<file path="src/rtl/req_resp_engine.sv">
// req_resp_engine: single-outstanding request/response responder.
// A request accepted in IDLE is acknowledged on the next cycle and answered
// with a one-cycle valid beat (operand + 1) after a clamped 1..5 cycle latency.
// A request that arrives while busy is dropped and flagged on error one cycle
// later. Every output comes straight from a flop.
// Optional build macro: RESP_PARITY_EN adds the registered data_par output.
module req_resp_engine #(
    parameter int DATA_W  = 8,
    parameter int MIN_LAT = 1,
    parameter int MAX_LAT = 5
) (
    input  logic              clk,
    input  logic              rst,
    input  logic              req,
    input  logic [DATA_W-1:0] req_data,
    input  logic [2:0]        lat_cfg,
    output logic              ack,
    output logic              valid,
    output logic [DATA_W-1:0] data,
    output logic              error,
`ifdef RESP_PARITY_EN
    output logic              data_par,
`endif
    output logic              busy
);

    localparam logic [1:0] ST_IDLE = 2'd0;
    localparam logic [1:0] ST_ACK  = 2'd1;
    localparam logic [1:0] ST_WAIT = 2'd2;
    localparam logic [1:0] ST_RESP = 2'd3;

    localparam logic [2:0] LAT_LO = 3'(MIN_LAT);
    localparam logic [2:0] LAT_HI = 3'(MAX_LAT);

    // Clamp the requested latency into the supported window.
    function automatic logic [2:0] clamp_lat(input logic [2:0] cfg);
        if (cfg < LAT_LO) begin
            return LAT_LO;
        end else if (cfg > LAT_HI) begin
            return LAT_HI;
        end
        return cfg;
    endfunction

    logic [1:0]        state_q, state_d;
    logic [DATA_W-1:0] op_q, op_d;
    logic [2:0]        lat_q, lat_d;
    logic [2:0]        cnt_q, cnt_d;

    logic              ack_q, ack_d;
    logic              valid_q, valid_d;
    logic [DATA_W-1:0] data_q, data_d;
    logic              error_q, error_d;
    logic              busy_q, busy_d;

    // Next-state and next-output logic for the transaction sequencer.
    always_comb begin
        // NOTE: every signal gets a default first so no path leaves it unassigned (no latch).
        state_d = state_q;
        op_d    = op_q;
        lat_d   = lat_q;
        cnt_d   = cnt_q;

        case (state_q)
            ST_IDLE: begin
                if (req) begin
                    op_d    = req_data;
                    lat_d   = clamp_lat(lat_cfg);
                    state_d = ST_ACK;
                end
            end
            ST_ACK: begin
                // Counter holds the number of WAIT cycles still to spend.
                cnt_d   = lat_q - 3'd1;
                state_d = (lat_q == 3'd1) ? ST_RESP : ST_WAIT;
            end
            ST_WAIT: begin
                cnt_d = cnt_q - 3'd1;
                if (cnt_q == 3'd1) begin
                    state_d = ST_RESP;
                end
            end
            default: begin
                state_d = ST_IDLE;
            end
        endcase

        // Outputs are registered versions of what the next state presents.
        ack_d   = (state_d == ST_ACK);
        valid_d = (state_d == ST_RESP);
        data_d  = valid_d ? (op_q + DATA_W'(1)) : '0;
        busy_d  = (state_d != ST_IDLE);
        // A request seen while busy is dropped; only the flag survives.
        error_d = req && (state_q != ST_IDLE);
    end

    // State, operand and output registers with synchronous reset.
    always_ff @(posedge clk) begin
        if (rst) begin
            // NOTE: sequential state uses non-blocking assignments so all flops update together.
            state_q <= ST_IDLE;
            op_q    <= '0;
            lat_q   <= '0;
            cnt_q   <= '0;
            ack_q   <= 1'b0;
            valid_q <= 1'b0;
            data_q  <= '0;
            error_q <= 1'b0;
            busy_q  <= 1'b0;
        end else begin
            state_q <= state_d;
            op_q    <= op_d;
            lat_q   <= lat_d;
            cnt_q   <= cnt_d;
            ack_q   <= ack_d;
            valid_q <= valid_d;
            data_q  <= data_d;
            error_q <= error_d;
            busy_q  <= busy_d;
        end
    end

    assign ack   = ack_q;
    assign valid = valid_q;
    assign data  = data_q;
    assign error = error_q;
    assign busy  = busy_q;

`ifdef RESP_PARITY_EN
    logic par_q;

    // Even parity of the response beat, registered alongside data.
    always_ff @(posedge clk) begin
        if (rst) begin
            par_q <= 1'b0;
        end else begin
            par_q <= valid_d ? ^data_d : 1'b0;
        end
    end

    assign data_par = par_q;
`endif

endmodule

</file>
<file path="config.mk">
export PLATFORM = ihp-sg13g2
export DESIGN_NAME = req_resp_engine
export DESIGN_NICKNAME = d
export VERILOG_FILES = /design/src/rtl/req_resp_engine.sv
export SDC_FILE = /design/constraint.sdc
export NUM_CORES = 1
export LEC_CHECK = 0
export ABC_AREA = 1
export BUFFER_PORTS_ARGS = -buffer_cell sg13g2_buf_2
export CAP_MARGIN = 30
export CORE_UTILIZATION = 40
export DETAILED_ROUTE_END_ITERATION = 10
export GPL_TIMING_DRIVEN = 0
export PLACE_DENSITY = 0.61
export SYNTH_ARGS = -nofsm -noshare
export SYNTH_HDL_FRONTEND = slang
export SYNTH_SLANG_ARGS = --single-unit
export TNS_END_PERCENT = 100
</file>
<file path="constraint.sdc">
create_clock -name clk -period 0.95 [get_ports clk]
set_input_delay 0.0475 -clock clk [delete_from_list [all_inputs] [get_ports clk]]
set_output_delay 0.0475 -clock clk [all_outputs]
set_load 0.01 [all_outputs]
</file>
======== After elaboration in Yosys (flattened, before gate mapping) ========
Index checks and enable logic that the tools add are counted.
storage, ports and cells
  word-level logic and storage cells ...... 40
  bits in latches ......................... 0
  RAM bits ................................ 0
  output and inout bits ................... 12
  memory bits (read-only) ................. 0
  memories kept ........................... 0
  input port bits ......................... 14
  register bits after elaboration ......... 28
operators by class
  bitwise gates (word level) .............. 1
  $lt $le $gt $ge ......................... 2
  multiplexer cells ....................... 12
  divide/modulo/power cells ............... 0
  shift-type cells ........................ 0
  equal/unequal tests ..................... 6
  reduce and logical (&&, ||, !) cells .... 7
  multiply operators ...................... 0
  add/sub/neg operators ................... 3
operators with widths
  cell                                                         count
  2-to-1 mux 3 bit                                             3
  adder 8 x 1 -> 8 bit (second input constant)                 1
  == test 3 x 1 -> 1 bit (second input constant)               2
  one-hot mux 2 bit (3 select lines)                           1
  one-hot mux 3 bit (2 select lines)                           1
  nonzero test 2 bit                                           3
  subtractor 3 x 1 -> 3 bit (second input constant)            2
  2-to-1 mux 1 bit                                             5
  == test 2 x 1 -> 1 bit (second input constant)               2
  == test 2 bit (second input constant)                        2
  2-to-1 mux 2 bit                                             2
  greater-than comparator 3 bit (second input constant)        1
  less-than comparator 3 x 1 -> 1 bit (second input constant)  1
  zero test 2 bit                                              1
  AND reduction 2 bit                                          1
  OR reduction 2 bit                                           1
  logical AND 1 bit                                            1
  inverter 1 bit                                               1

======== Logic depth before layout (Yosys ltp) ========
Gate-level depths: netlist (run 1).
  depth after elaboration ................. 6
  depth in mapped cells ................... 7
  mapped depth without buffers ............ 7

======== Worst setup path before layout (run 1) ========
No wires, ideal clock.
  kind .................................... reg-to-reg
  start ................................... reg op_q[0]
  end ..................................... reg data_q[7] (netlist: data[7])
  arrival time ............................ 0.698 ns
  path buffers ............................ 0
  stages on the path, launching flop included .. 6
  period minus slack after synthesis ...... 0.817 ns
  slack ................................... 0.133 ns
  library setup time ...................... 0.119 ns
  required time ........................... 0.831 ns
  path through ............................ dfrbpq_1 > nand3_1 > nor3_2 > nand3_1 > nand2_1 > nor2b_2
on the way
  cells in the longest elaborated chain, start to end .. 1
RTL lines
  item                      RTL line  RTL
  start: declaration        46        logic [DATA_W-1:0] op_q, op_d;
  start signal: assignment  112       op_q <= op_d;
  adder 8 x 1 -> 8 bit      91        data_d = valid_d ? (op_q + DATA_W'(1)) : '0;
  end signal: assignment    117       data_q <= data_d;
  end: declaration          52        logic [DATA_W-1:0] data_q, data_d;
No other way between the ends.
A chain may end at the register's enable or synchronous reset.

======== Final worst setup path (run 1) ========
  start ................................... reg state_q[0]
  end ..................................... reg busy_q (netlist: busy)
on the way
  cells in the longest elaborated chain, start to end .. 3
  elaborated cells between the ends (all ways) .. 7
  classes of those cells .................. 2 x eq/ne; 3 x mux; 2 x reduce/logical
RTL lines
  item                                         RTL line  RTL
  start: declaration                           45        logic [1:0] state_q, state_d;
  start signal: assignment                     111       state_q <= state_d;
  == test 2 bit, or another cell as far along  64        case (state_q)
  one-hot mux 2 bit (3 select lines) *         64
  nonzero test 2 bit *                         92        busy_d = (state_d != ST_IDLE);
  end signal: assignment                       119       busy_q <= busy_d;
  end: declaration                             54        logic busy_q, busy_d;
Mark *: on every way between the ends. The rest lies on a longest branch, timed or not.

==> metrics.md, run 1 <==
| Metric | Value |
|---|---|
| IO Count | 26 |
| Worst IR Drop VDD | between 4000 and 5000 uV |
| Startpoint types | flop |
| Share of layout cells above drive strength 1 | 23.2% |
| Post-DP HPWL | roughly 2900 um |
| CP bufs+invs | 3 |
| Flop pwr share | 71.2% |
| Grt total ovfl | 0 |
| Largest net degree at the start of global routing | 9 |
| Syn. warnings | 1 |
| Cells after Synth | ~140 |
| Setup crit start | state_q[0]$_SDFF_PP0_ |
| First-pass GRT wire length | 6130 um |
| Hold crit path type | input pin to flop |
| Die Footprint | between 10000 and 15000 sq um |
| Pleak | 164 nW |
| Ant diodes | 0 |
| Post-route ant nets | 0 |
| Core area | about 5400 sq um |
| Gate power share | 11.6% |
| Critical Path RT | 1.03 ns |
| Status | completed |
| GRT Overall Usage | 4.58% |
| Via count | 1008 |
| RSZ-0062 raised after global routing | true |
| Critical path class | flop to flop |
| Critical path peak fanout | 8 |
| Initial core utilization | between 40 and 50% |
| Final Cycle Share | between 90% and 100% |
| Routed WL per cell | 17.5 um |
| Sw Share | 17.4% |
| Maxcap violations | 0 |
| Clk pwr share | approximately 17% |
| FF-to-FF Start | state_q[0]$_SDFF_PP0_ |
| Clock root cell | buf_4 |
| Number of DRC markers in iteration 0 | 29 |
| CTS Buf Count | 5 |
| Power Density | 837 nW/um^2 |
| Initial antenna violation count | 0 |
| Fin Clk Skew | 0.00253 ns |
| Switching pwr | 0.429 mW |
| Worst path cell trace | inv_4, nand2_2, inv_4, nand4_1, nand2_1, nand2_2, buf_1, nand3b_1 |
| H-tree levels | 2 |
| WP data arrival | 1.03 ns |
| Final hold vios | 0 |
| Area contributors post-synth | dfrbpq_1 60%, a21oi_1 6.8%, o21ai_1 6.4% |
| PortBufs | 24 |
| Worst skew pair latency | roughly 0.19 ns |
| Min-delay src | req |
| CTS Buffer Depth | 2 |
| Layout net count | 227 |
| Pre-antenna DRT Iters | 4 |
| Post-Syn Area | 2270 sq um |
| Synth unique cells | 21 |
| DIE WIDTH | 110 um |
| Mean post-synth cell area | 16.7 sq um |
| Worst-Margin Slew | 0.170 ns |
| Setup tns final | 0 ns |
| Vias in the first global route | 1013 |
| N_taps | 0 |
| Wl on Metal2 | 2150 um |
| P_int | 2.04 mW |
| Post-synth top area share | about three fifths |
| Slowest cell on crit path | dfrbpq_2 |
| Yosys reg bits | 28 |
| Max Clock Freq | 1050 MHz |
| Max-fanout violation count | 0 |
| Metal4 wire len | 37 um |
| Metal3 WL | around 1500 um |
| Seq/Total Area, Yosys | 60.4% |
| # setup viols final | 0 |
| Die height | 110 um |
| Area Overhead vs Synth | 30.1% |
| Setup ws final | 0.00135 ns |
| CTS tree | built |
| Crit path max-delay family | simple AND/OR/NAND/NOR gates |
| Min Tclk post-route | about 0.95 ns |
| Slowest stage delay, CP | 0.21 ns |
| Final Slew Violations | 0 |
| Area leader, netlist | dfrbpq_1 |
| Relative slew margins | between 90% and 100% |
| RePlAce Congestion | 0.481 |
| Rows | 19 |
| Post-Place Setup Slack | -0.0844 ns |
| # DRC | 0 |
| Sink Count | 28 |
| Critical Path Sink Type | flop |
| Post-Route WL | 3690 um |
| Vias per Instance | 4.78 |
| Clock transition at path regs | 0.05 ns |
-- worst reg2reg max path, stage by stage (launching register included) --
cell      delay (ns)
dfrbpq_2        0.21
inv_4           0.03
nand2_2         0.06
inv_4           0.04
nand4_1         0.14
nand2_1         0.08
nand2_2         0.14
buf_1           0.10
nand3b_1        0.03
-- power by group through the flow --
stage          registers (mW)  logic [mW]  clock network (mW)
5_1_grt                  1.76       0.330               0.506
4_1_cts                  1.75       0.254               0.453
6_report                 1.76       0.287               0.424
3_3_place_gp             1.77       0.236                   0
3_5_place_dp             1.78       0.247                   0
2_1_floorplan            1.77       0.167                   0
-- cells in the final DEF, fill, tap and decap left out, drive strengths merged --
| cell type | netlist | final |
|---|---|---|
| tiehi | 1 | 28 |
| nand3 | 5 | 5 |
| nand2 | 11 | 11 |
| dfrbpq | 28 | 28 |
| nand4 | 3 | 3 |
| nor3 | 8 | 8 |
| buf | 4 | 51 |
| and2 | 1 | 1 |
| nor2b | 1 | 1 |
| dlygate4sd3 | 0 | 1 |
| xnor2 | 1 | 1 |
| inv | 23 | 23 |
| nor2 | 14 | 14 |
| nand2b | 2 | 2 |
| nand3b | 1 | 1 |
| a21oi | 17 | 17 |
| o21ai | 16 | 16 |
-- cells by family after synthesis --
group | Yosys count | share of synthesized area (%)
buf+inv | 27 | 7.51
xor+xnor | 1 | 0.639
compound gates | 33 | 13.2
flops | 28 | 60.4
other cells | 1 | 0.320
simple gates | 46 | 17.9
-- final timing paths --
check                                       endpoint  slack (ns)  cells after the start
worst max-delay path                 busy$_SDFF_PP0_       0.001                      8
worst min-delay path                error$_SDFF_PP0_        0.02                      3
worst min register to register  op_q[2]$_SDFFE_PP0P_        0.30                      2
worst max register to register       busy$_SDFF_PP0_       0.001                      8
-- routing by layer --
layer | GRT usage (%) | share of wire (%)
Metal3 | 7.04 | 41
Metal4 | 0 | 1.0
Metal5 | 0 | 0
Metal2 | 11.9 | 58
-- stage by stage --
step	power, mW	hold WS (ns)	std cells	utilization, %	area [sq um]
after floorplan	1.94	0.135	163	-	2470
after global placement	2.01	0.222	187	49.9	2680
after detailed placement	2.02	0.178	191	50.4	2710
after CTS	2.46	0.0139	198	52.4	2820
after global routing	2.60	0.0134	211	54.9	2950
final	2.47	0.0232	211	54.9	2950
-- registers in the layout, indices dropped and copies added, names as in the netlist --
register	cells
op_q	8
error	1
data	8
ack	1
valid	1
cnt_q	3
lat_q	3
state_q	2
busy	1
-- cells in the mapped netlist, drive strengths merged --
cell type,count
nand2b,2
xnor2,1
dfrbpq,28
tiehi,1
and2,1
nand2,11
nor3,8
buf,4
inv,23
nor2b,1
nand3b,1
o21ai,16
nand4,3
nor2,14
nand3,5
a21oi,17
-- final cells by class --
cell class                 count  area [sq um]
sequential                    28          1380
multi-input combinational     80           731
timing repair buffer          43           379
clock buffer                   5          72.6
inverter                      23           136
fill                         314          2430
buffer                         4          49.0
tie                           28           203
-- what timing repair did --
item | 4_1_cts | 5_1_grt
pin swaps | 1 | 7
setup endpoints to repair | 9 | 19
hold endpoints to repair | 1 | 0
setup buffers | 1 | 13
hold buffers | 1 | 0
resized for setup | 3 | 9
No activity file was read; power rests on OpenSTA's default activity.
==> run 2: changes to the inputs <==
MAX_ROUTING_LAYER = Metal4   (was unset)
PLACE_DENSITY = unset   (was 0.61)
clock period = 1.1 ns   (was 0.95 ns; I/O delays follow)
==> metrics.md, run 2 (same netlist as run 1, synthesis figures left out) <==
| Metric | Value |
|---|---|
| Critical path peak fanout | 8 (unchanged) |
| Power Density | 752 nW/um^2 (was 837 nW/um^2) |
| Critical path class | flop to flop (unchanged) |
| Max-fanout violation count | 0 (unchanged) |
| Rows | 19 (unchanged) |
| IO Count | 26 (unchanged) |
| Routed WL per cell | 18.9 um (was 17.5 um) |
| Grt total ovfl | 0 (unchanged) |
| Post-Place Setup Slack | 0.0732 ns (was -0.0844 ns) |
| Critical Path Sink Type | flop (unchanged) |
| Layout net count | 213 (was 227) |
| Sink Count | 28 (unchanged) |
| Setup ws final | 0.113 ns (was 0.00135 ns) |
| Worst path cell trace | nand2_2, inv_4, nand4_1, nand2_1, nand2_2, nor3_1 (was inv_4, nand2_2, inv_4, nand4_1, nand2_1, nand2_2, buf_1, nand3b_1) |
| Final Slew Violations | 0 (unchanged) |
| Pleak | 172 nW (was 164 nW) |
| Startpoint types | flop (unchanged) |
| # DRC | 0 (unchanged) |
| Reg2reg path depth | 6 (was 8) |
| RSZ-0062 raised after global routing | false (was true) |
| Slowest stage delay, CP | 0.23 ns (was 0.21 ns) |
| Number of DRC markers in iteration 0 | 65 (was 29) |
| Share of layout cells above drive strength 1 | 21.3% (was 23.2%) |
| Hold crit path type | input pin to flop (unchanged) |
| Min Tclk post-route | 0.987 ns (was 0.949 ns) |
| Clock root cell | buf_4 (unchanged) |
| CTS Buf Count | 5 (unchanged) |
| Metal4 Use GR | 0% (unchanged) |
| Setup bufs post-CTS | 0 (was 1) |
| Total Power | 2.11 mW (was 2.47 mW) |
| RePlAce Congestion | 0.585 (was 0.481) |
| Initial core utilization | 42.2% (unchanged) |
| Largest net degree at the start of global routing | 9 (unchanged) |
| Die height | 110 um (unchanged) |
| Most frequent cells in the layout | 28 x buf_2, 28 x dfrbpq_1, 28 x tiehi (was 28 x tiehi, 26 x buf_2, 23 x dfrbpq_1) |
| DIE WIDTH | 110 um (unchanged) |
| Most Frequent Cell on Critical Path | nand2_2 |
| CTS tree | built (unchanged) |
| Via count | 996 (was 1008) |
| Hold Path Stages | 3 (unchanged) |
| Relative slew margins | 93.1% (was 93.2%) |
| Ant diodes | 0 (unchanged) |
| Die Footprint | 12200 sq um (unchanged) |
| GRT Overall Usage | 6.52% (was 4.58%) |
| Vias per Instance | 5.06 (was 4.78) |
| Status | completed (unchanged) |
| Busiest grt layer | Metal2 (unchanged) |
| WP data arrival | 1.04 ns (was 1.03 ns) |
| GRT Metal3 Usage | 6.22% (was 7.04%) |
| Crit path max-delay family | simple AND/OR/NAND/NOR gates (unchanged) |
| Area Overhead vs Synth | 23.7% (was 30.1%) |
| Worst-Margin Slew | 0.173 ns (was 0.170 ns) |
| PortBufs | 24 (unchanged) |
| Post-route ant nets | 0 (unchanged) |
| Pre-antenna DRT Iters | 4 (unchanged) |
| Critical Path RT | 1.15 ns (was 1.03 ns) |
| Worst IR Drop VDD | 4420 uV (was 4780 uV) |
| Initial antenna violation count | 0 (unchanged) |
| Setup tns final | 0 ns (unchanged) |
| Max Clock Freq | 1010 MHz (was 1050 MHz) |
| # setup viols final | 0 (unchanged) |
| CP bufs+invs | 1 (was 3) |
| H-tree levels | 2 (unchanged) |
| Fin Clk Skew | 0.00898 ns (was 0.00253 ns) |
| Hold_ws | 0.0309 ns (was 0.0232 ns) |
| Core area | 5380 sq um (unchanged) |
| Post-Route WL | 3730 um (was 3690 um) |
| Clock transition at path regs | 0.05 ns (about the same) |
| N_taps | 0 (unchanged) |
| Storage element area | 1370 sq um (was 1380 sq um) |
| Slowest cell on crit path | dfrbpq_1 (was dfrbpq_2) |
| Post-DP HPWL | 2970 um (was 2900 um) |
| Vias in the first global route | 942 (was 1013) |
| CTS Buffer Depth | 2 (unchanged) |
| Final Cycle Share | 89.7% (was 99.9%) |
| Metal2 Usage GRT | 13.5% (was 11.9%) |
| Final hold vios | 0 (unchanged) |
| First-pass GRT wire length | 6030 um (was 6130 um) |
| Worst skew pair latency | 0.20 ns (was 0.19 ns) |
| Maxcap violations | 0 (unchanged) |
| Multi-input logic area | 724 sq um (was 731 sq um) |
| Crit path depth | 6 (was 8) |
| Fillcell total | 311 (was 314) |
==> run 2: cell count changes in the layout (fill, tap and decap cells not counted), sizes merged <==
cell,change
buf,-14
==> run 2: worst paths after layout <==
kind                               from                  to  slack [ns]
setup / recovery  state_q[1]$_SDFF_PP0_  data[1]$_SDFF_PP0_        0.11
hold / removal                      req    error$_SDFF_PP0_        0.03
setup reg to reg  state_q[1]$_SDFF_PP0_  data[1]$_SDFF_PP0_        0.11
hold reg to reg    op_q[0]$_SDFFE_PP0P_  data[0]$_SDFF_PP0_        0.30
==> run 2: routing by layer <==
metal | share of wire [%] | wire, um | vias to the layer above
Metal1 | - | - | 561
Metal3 | 37 | 1380 | 18
Metal2 | 61 | 2290 | 417
Metal4 | 1.5 | 55 | 0
Metal5 | 0 | 0 | -
==> run 2: cell type report <==
type | count | share of cell area, %
sequential | 28 | 48.9
inverter | 23 | 4.85
buffer | 4 | 1.23
multi-input combinational | 80 | 25.8
timing repair buffer | 29 | 9.44
clock buffer | 5 | 2.59
tie | 28 | 7.24
==> run 2: report_power, final <==
group	switching, mW	internal (mW)
clock network	0.206	0.168
logic	0.135	0.0879
registers	0.0357	1.48
==> run 2: repair_timing <==
| action | in CTS | in global routing |
|---|---|---|
| resized for setup | 0 | 2 |
| endpoints found under the hold margin | 1 | 0 |
| hold buffers | 1 | 0 |
| endpoints found under the setup margin | 0 | 7 |
==> run 2: worst min-delay path: cells and delay by family <==
family                 cells  cell delay [ns]
buffers and inverters      2             0.10
and+or+nand+nor            1             0.03
==> run 2: through the flow <==
stage	cell area (sq um)	util [%]	cells
6_report	2810	52.2	197
5_1_grt	2810	52.2	197
4_1_cts	2800	52.1	197
3_5_place_dp	2710	50.4	191
3_3_place_gp	2680	49.9	187
2_1_floorplan	2470	-	163
==> run 3: changes to the inputs <==
ABC_AREA = unset   (was 1)
==> metrics.md, run 3 <==
| Metric | Value |
|---|---|
| Most frequent cells in the layout | 28 x tiehi, 27 x dfrbpq_1, 24 x buf_2 (was 28 x buf_2, 28 x dfrbpq_1, 28 x tiehi) |
| Status | completed (unchanged) |
| Post-Syn Area | 2430 sq um (was 2270 sq um) |
| Die Footprint | 12700 sq um (was 12200 sq um) |
| Ant diodes | 0 (unchanged) |
| Ys flop type | dfrbpq_1 (unchanged) |
| Clock transition at path regs | 0.05 ns (about the same) |
| Commonest cells post-synth | 28 x dfrbpq_1, 23 x nand2_1, 12 x a21oi_1 (was 28 x dfrbpq_1, 21 x inv_1, 17 x a21oi_1) |
| Pleak | 184 nW (was 172 nW) |
| Final hold vios | 0 (unchanged) |
| Max-fanout violation count | 0 (unchanged) |
| Pre-antenna DRT Iters | 4 (unchanged) |
| Initial antenna violation count | 0 (unchanged) |
| Via count | 977 (was 996) |
| Mean post-synth cell area | 18.5 sq um (was 16.7 sq um) |
| Critical Path RT | 1.18 ns (was 1.15 ns) |
| WP data arrival | 1.09 ns (was 1.04 ns) |
| Area leader, netlist | dfrbpq_1 (unchanged) |
| Worst IR Drop VDD | 4780 uV (was 4420 uV) |
| Worst-Margin Slew | 0.179 ns (was 0.173 ns) |
| Layout net count | 216 (was 213) |
| Critical Path Sink Type | flop (unchanged) |
| Synth unique cells | 23 (was 21) |
| Slowest cell on crit path | dfrbpq_2 (was dfrbpq_1) |
| Vias in the first global route | 1030 (was 942) |
| Setup ws final | 0.0836 ns (was 0.113 ns) |
| Rows | 20 (was 19) |
| H-tree levels | 2 (unchanged) |
| Most Frequent Cell on Critical Path | buf_8 (was nand2_2) |
| CTS tree | built (unchanged) |
| # setup viols final | 0 (unchanged) |
| Routed WL per cell | 19.7 um (was 18.9 um) |
| IO Count | 26 (unchanged) |
| Final Slew Violations | 0 (unchanged) |
| Metal4 wire len | 63 um (was 55 um) |
| Post-route ant nets | 0 (unchanged) |
| Core area | 5840 sq um (was 5380 sq um) |
| Syn. warnings | 1 (unchanged) |
| Grt total ovfl | 0 (unchanged) |
| Post-Place Setup Slack | -0.137 ns (was 0.0732 ns) |
| DIE WIDTH | 113 um (was 110 um) |
| Commonest non-fill, non-tap cell in the layout | tiehi |
| Post-Route WL | 3940 um (was 3730 um) |
| Share of layout cells above drive strength 1 | 28.0% (was 21.3%) |
| PortBufs | 24 (unchanged) |
| Startpoint types | flop (unchanged) |
| Number of DRC markers in iteration 0 | 51 (was 65) |
| Area Overhead vs Synth | 27.5% (was 23.7%) |
| Clock root cell | buf_4 (unchanged) |
| Relative slew margins | 92.9% (was 93.1%) |
| Seq/Total Area, Yosys | 56.5% (was 60.4%) |
| Wl on Metal2 | 2270 um (was 2290 um) |
| Worst skew pair latency | 0.19 ns (was 0.20 ns) |
| Hold_ws | 0.0270 ns (was 0.0309 ns) |
| GRT Overall Usage | 6.38% (was 6.52%) |
| Largest net degree at the start of global routing | 9 (unchanged) |
| Max layer used | Metal4 (unchanged) |
| CTS Buffer Depth | 2 (unchanged) |
| Post-synth top area share | 56.5% (was 60.4%) |
| Sink Count | 28 (unchanged) |
| # DRC | 0 (unchanged) |
| Area contributors post-synth | dfrbpq_1 57%, nand2_1 6.9%, a21oi_1 4.5% (was dfrbpq_1 60%, a21oi_1 6.8%, o21ai_1 6.4%) |
| Min Tclk post-route | 1.02 ns (was 0.987 ns) |
| Crit path max-delay family | buffers and inverters (was simple AND/OR/NAND/NOR gates) |
| Total Power | 2.18 mW (was 2.11 mW) |
| Critical path class | flop to flop (unchanged) |
| Yosys reg bits | 28 (unchanged) |
| CTS Buf Count | 5 (unchanged) |
| Max Clock Freq | 984 MHz (was 1010 MHz) |
| Die height | 113 um (was 110 um) |
| Fin Clk Skew | 0.00418 ns (was 0.00898 ns) |
| Final Cycle Share | 92.4% (was 89.7%) |
| CP bufs+invs | 4 (was 1) |
| N_taps | 0 (unchanged) |
| Worst path cell trace | buf_8, buf_8, nor2_2, and2_2, buf_8, buf_8, o21ai_1, nor2_1 (was nand2_2, inv_4, nand4_1, nand2_1, nand2_2, nor3_1) |
| Metal3 WL | 1610 um (was 1380 um) |
| Post-DP HPWL | 3090 um (was 2970 um) |
| RePlAce Congestion | 0.579 (was 0.585) |
| Power Density | 705 nW/um^2 (was 752 nW/um^2) |
| Vias per Instance | 4.89 (was 5.06) |
| Fillcell total | 351 (was 311) |
| RSZ-0062 raised after global routing | false (unchanged) |
| Critical path peak fanout | 8 (unchanged) |
| Initial core utilization | 41.5% (was 42.2%) |
| Maxcap violations | 0 (unchanged) |
| First-pass GRT wire length | 6260 um (was 6030 um) |
| Slowest stage delay, CP | 0.20 ns (was 0.23 ns) |
| Count leader, synth | dfrbpq_1 (unchanged) |
| Cells after Synth | 131 (was 136) |
| Hold crit path type | input pin to flop (unchanged) |
==> run 3: cell count changes in the layout (fill, tap and decap cells not counted), moves of 4 or more <==
cell | before | now
o21ai_1 | 16 | 4
xor2_1 | 0 | 5
a21oi_1 | 17 | 12
nor2_2 | 2 | 9
nand2_1 | 8 | 22
xnor2_1 | 1 | 7
buf_1 | 4 | 9
inv_1 | 21 | 7
buf_8 | 0 | 7
buf_2 | 28 | 24
==> run 3: worst min-delay path, stage by stage <==
cell and delay, ns:
buf_2 0.06, nand2_1 0.03, a21oi_1 0.05
==> run 3: worst paths after layout <==
kind              slack (ns)  depth (start not counted)                    end                   from
hold reg to reg         0.32                          2   op_q[7]$_SDFFE_PP0P_   op_q[7]$_SDFFE_PP0P_
setup reg to reg        0.08                          8  lat_q[0]$_SDFFE_PP0P_  state_q[1]$_SDFF_PP0_
hold / removal          0.03                          3   op_q[7]$_SDFFE_PP0P_            req_data[7]
setup / recovery        0.08                          8  lat_q[0]$_SDFFE_PP0P_  state_q[1]$_SDFF_PP0_
==> run 3: final cells by class <==
class | count | area, sq um | area share (%)
Clock buffer | 5 | 72.6 | 2.35
Inverter | 7 | 38.1 | 1.23
Timing Repair Buffer | 37 | 394 | 12.7
Buffer | 7 | 114 | 3.70
Sequential cell | 28 | 1370 | 44.4
Tie cell | 28 | 203 | 6.57
Multi-Input combinational cell | 88 | 898 | 29.0
==> run 3: repair_timing <==
action | 4_1_cts | 5_1_grt
endpoints found under the setup margin | 18 | 18
endpoints found under the hold margin | 1 | 0
cloned | 0 | 0
resized for setup | 9 | 7
pin swaps | 0 | 6
hold buffers | 1 | 0
setup buffers | 0 | 5
==> run 3: where the power goes <==
group	total, mW	internal [mW]	switching [mW]
clock network	0.374	0.168	0.205
registers	1.51	1.47	0.0403
logic	0.301	0.159	0.142
total	2.18	1.79	0.388
==> run 3: cells by family after synthesis <==
family                    Yosys count  share of synthesized area [%]
other                               1                          0.299
and+or+nand+nor                    56                           21.4
xor gates and xnor gates           12                           7.18
AOI/OAI and AO/OA                  20                           8.30
DFF                                28                           56.5
buffers and inverters              14                           6.28
==> run 3: metrics by stage <==
stage                     TNS, ns  cell area (sq um)  instances  utilization (%)
after floorplan                 0               2620        158                -
after global placement          0               2840        182             48.6
after detailed placement    -2.10               2890        189             49.5
after CTS                       0               3010        195             51.5
after global routing            0               3090        200             53.0
final                           0               3090        200             53.0
==> run 3: per-layer routing <==
| metal | GRT usage, % | up-vias |
|---|---|---|
| Metal1 | - | 563 |
| Metal2 | 12.1 | 397 |
| Metal3 | 6.85 | 17 |
| Metal4 | 0 | 0 |
| Metal5 | - | - |
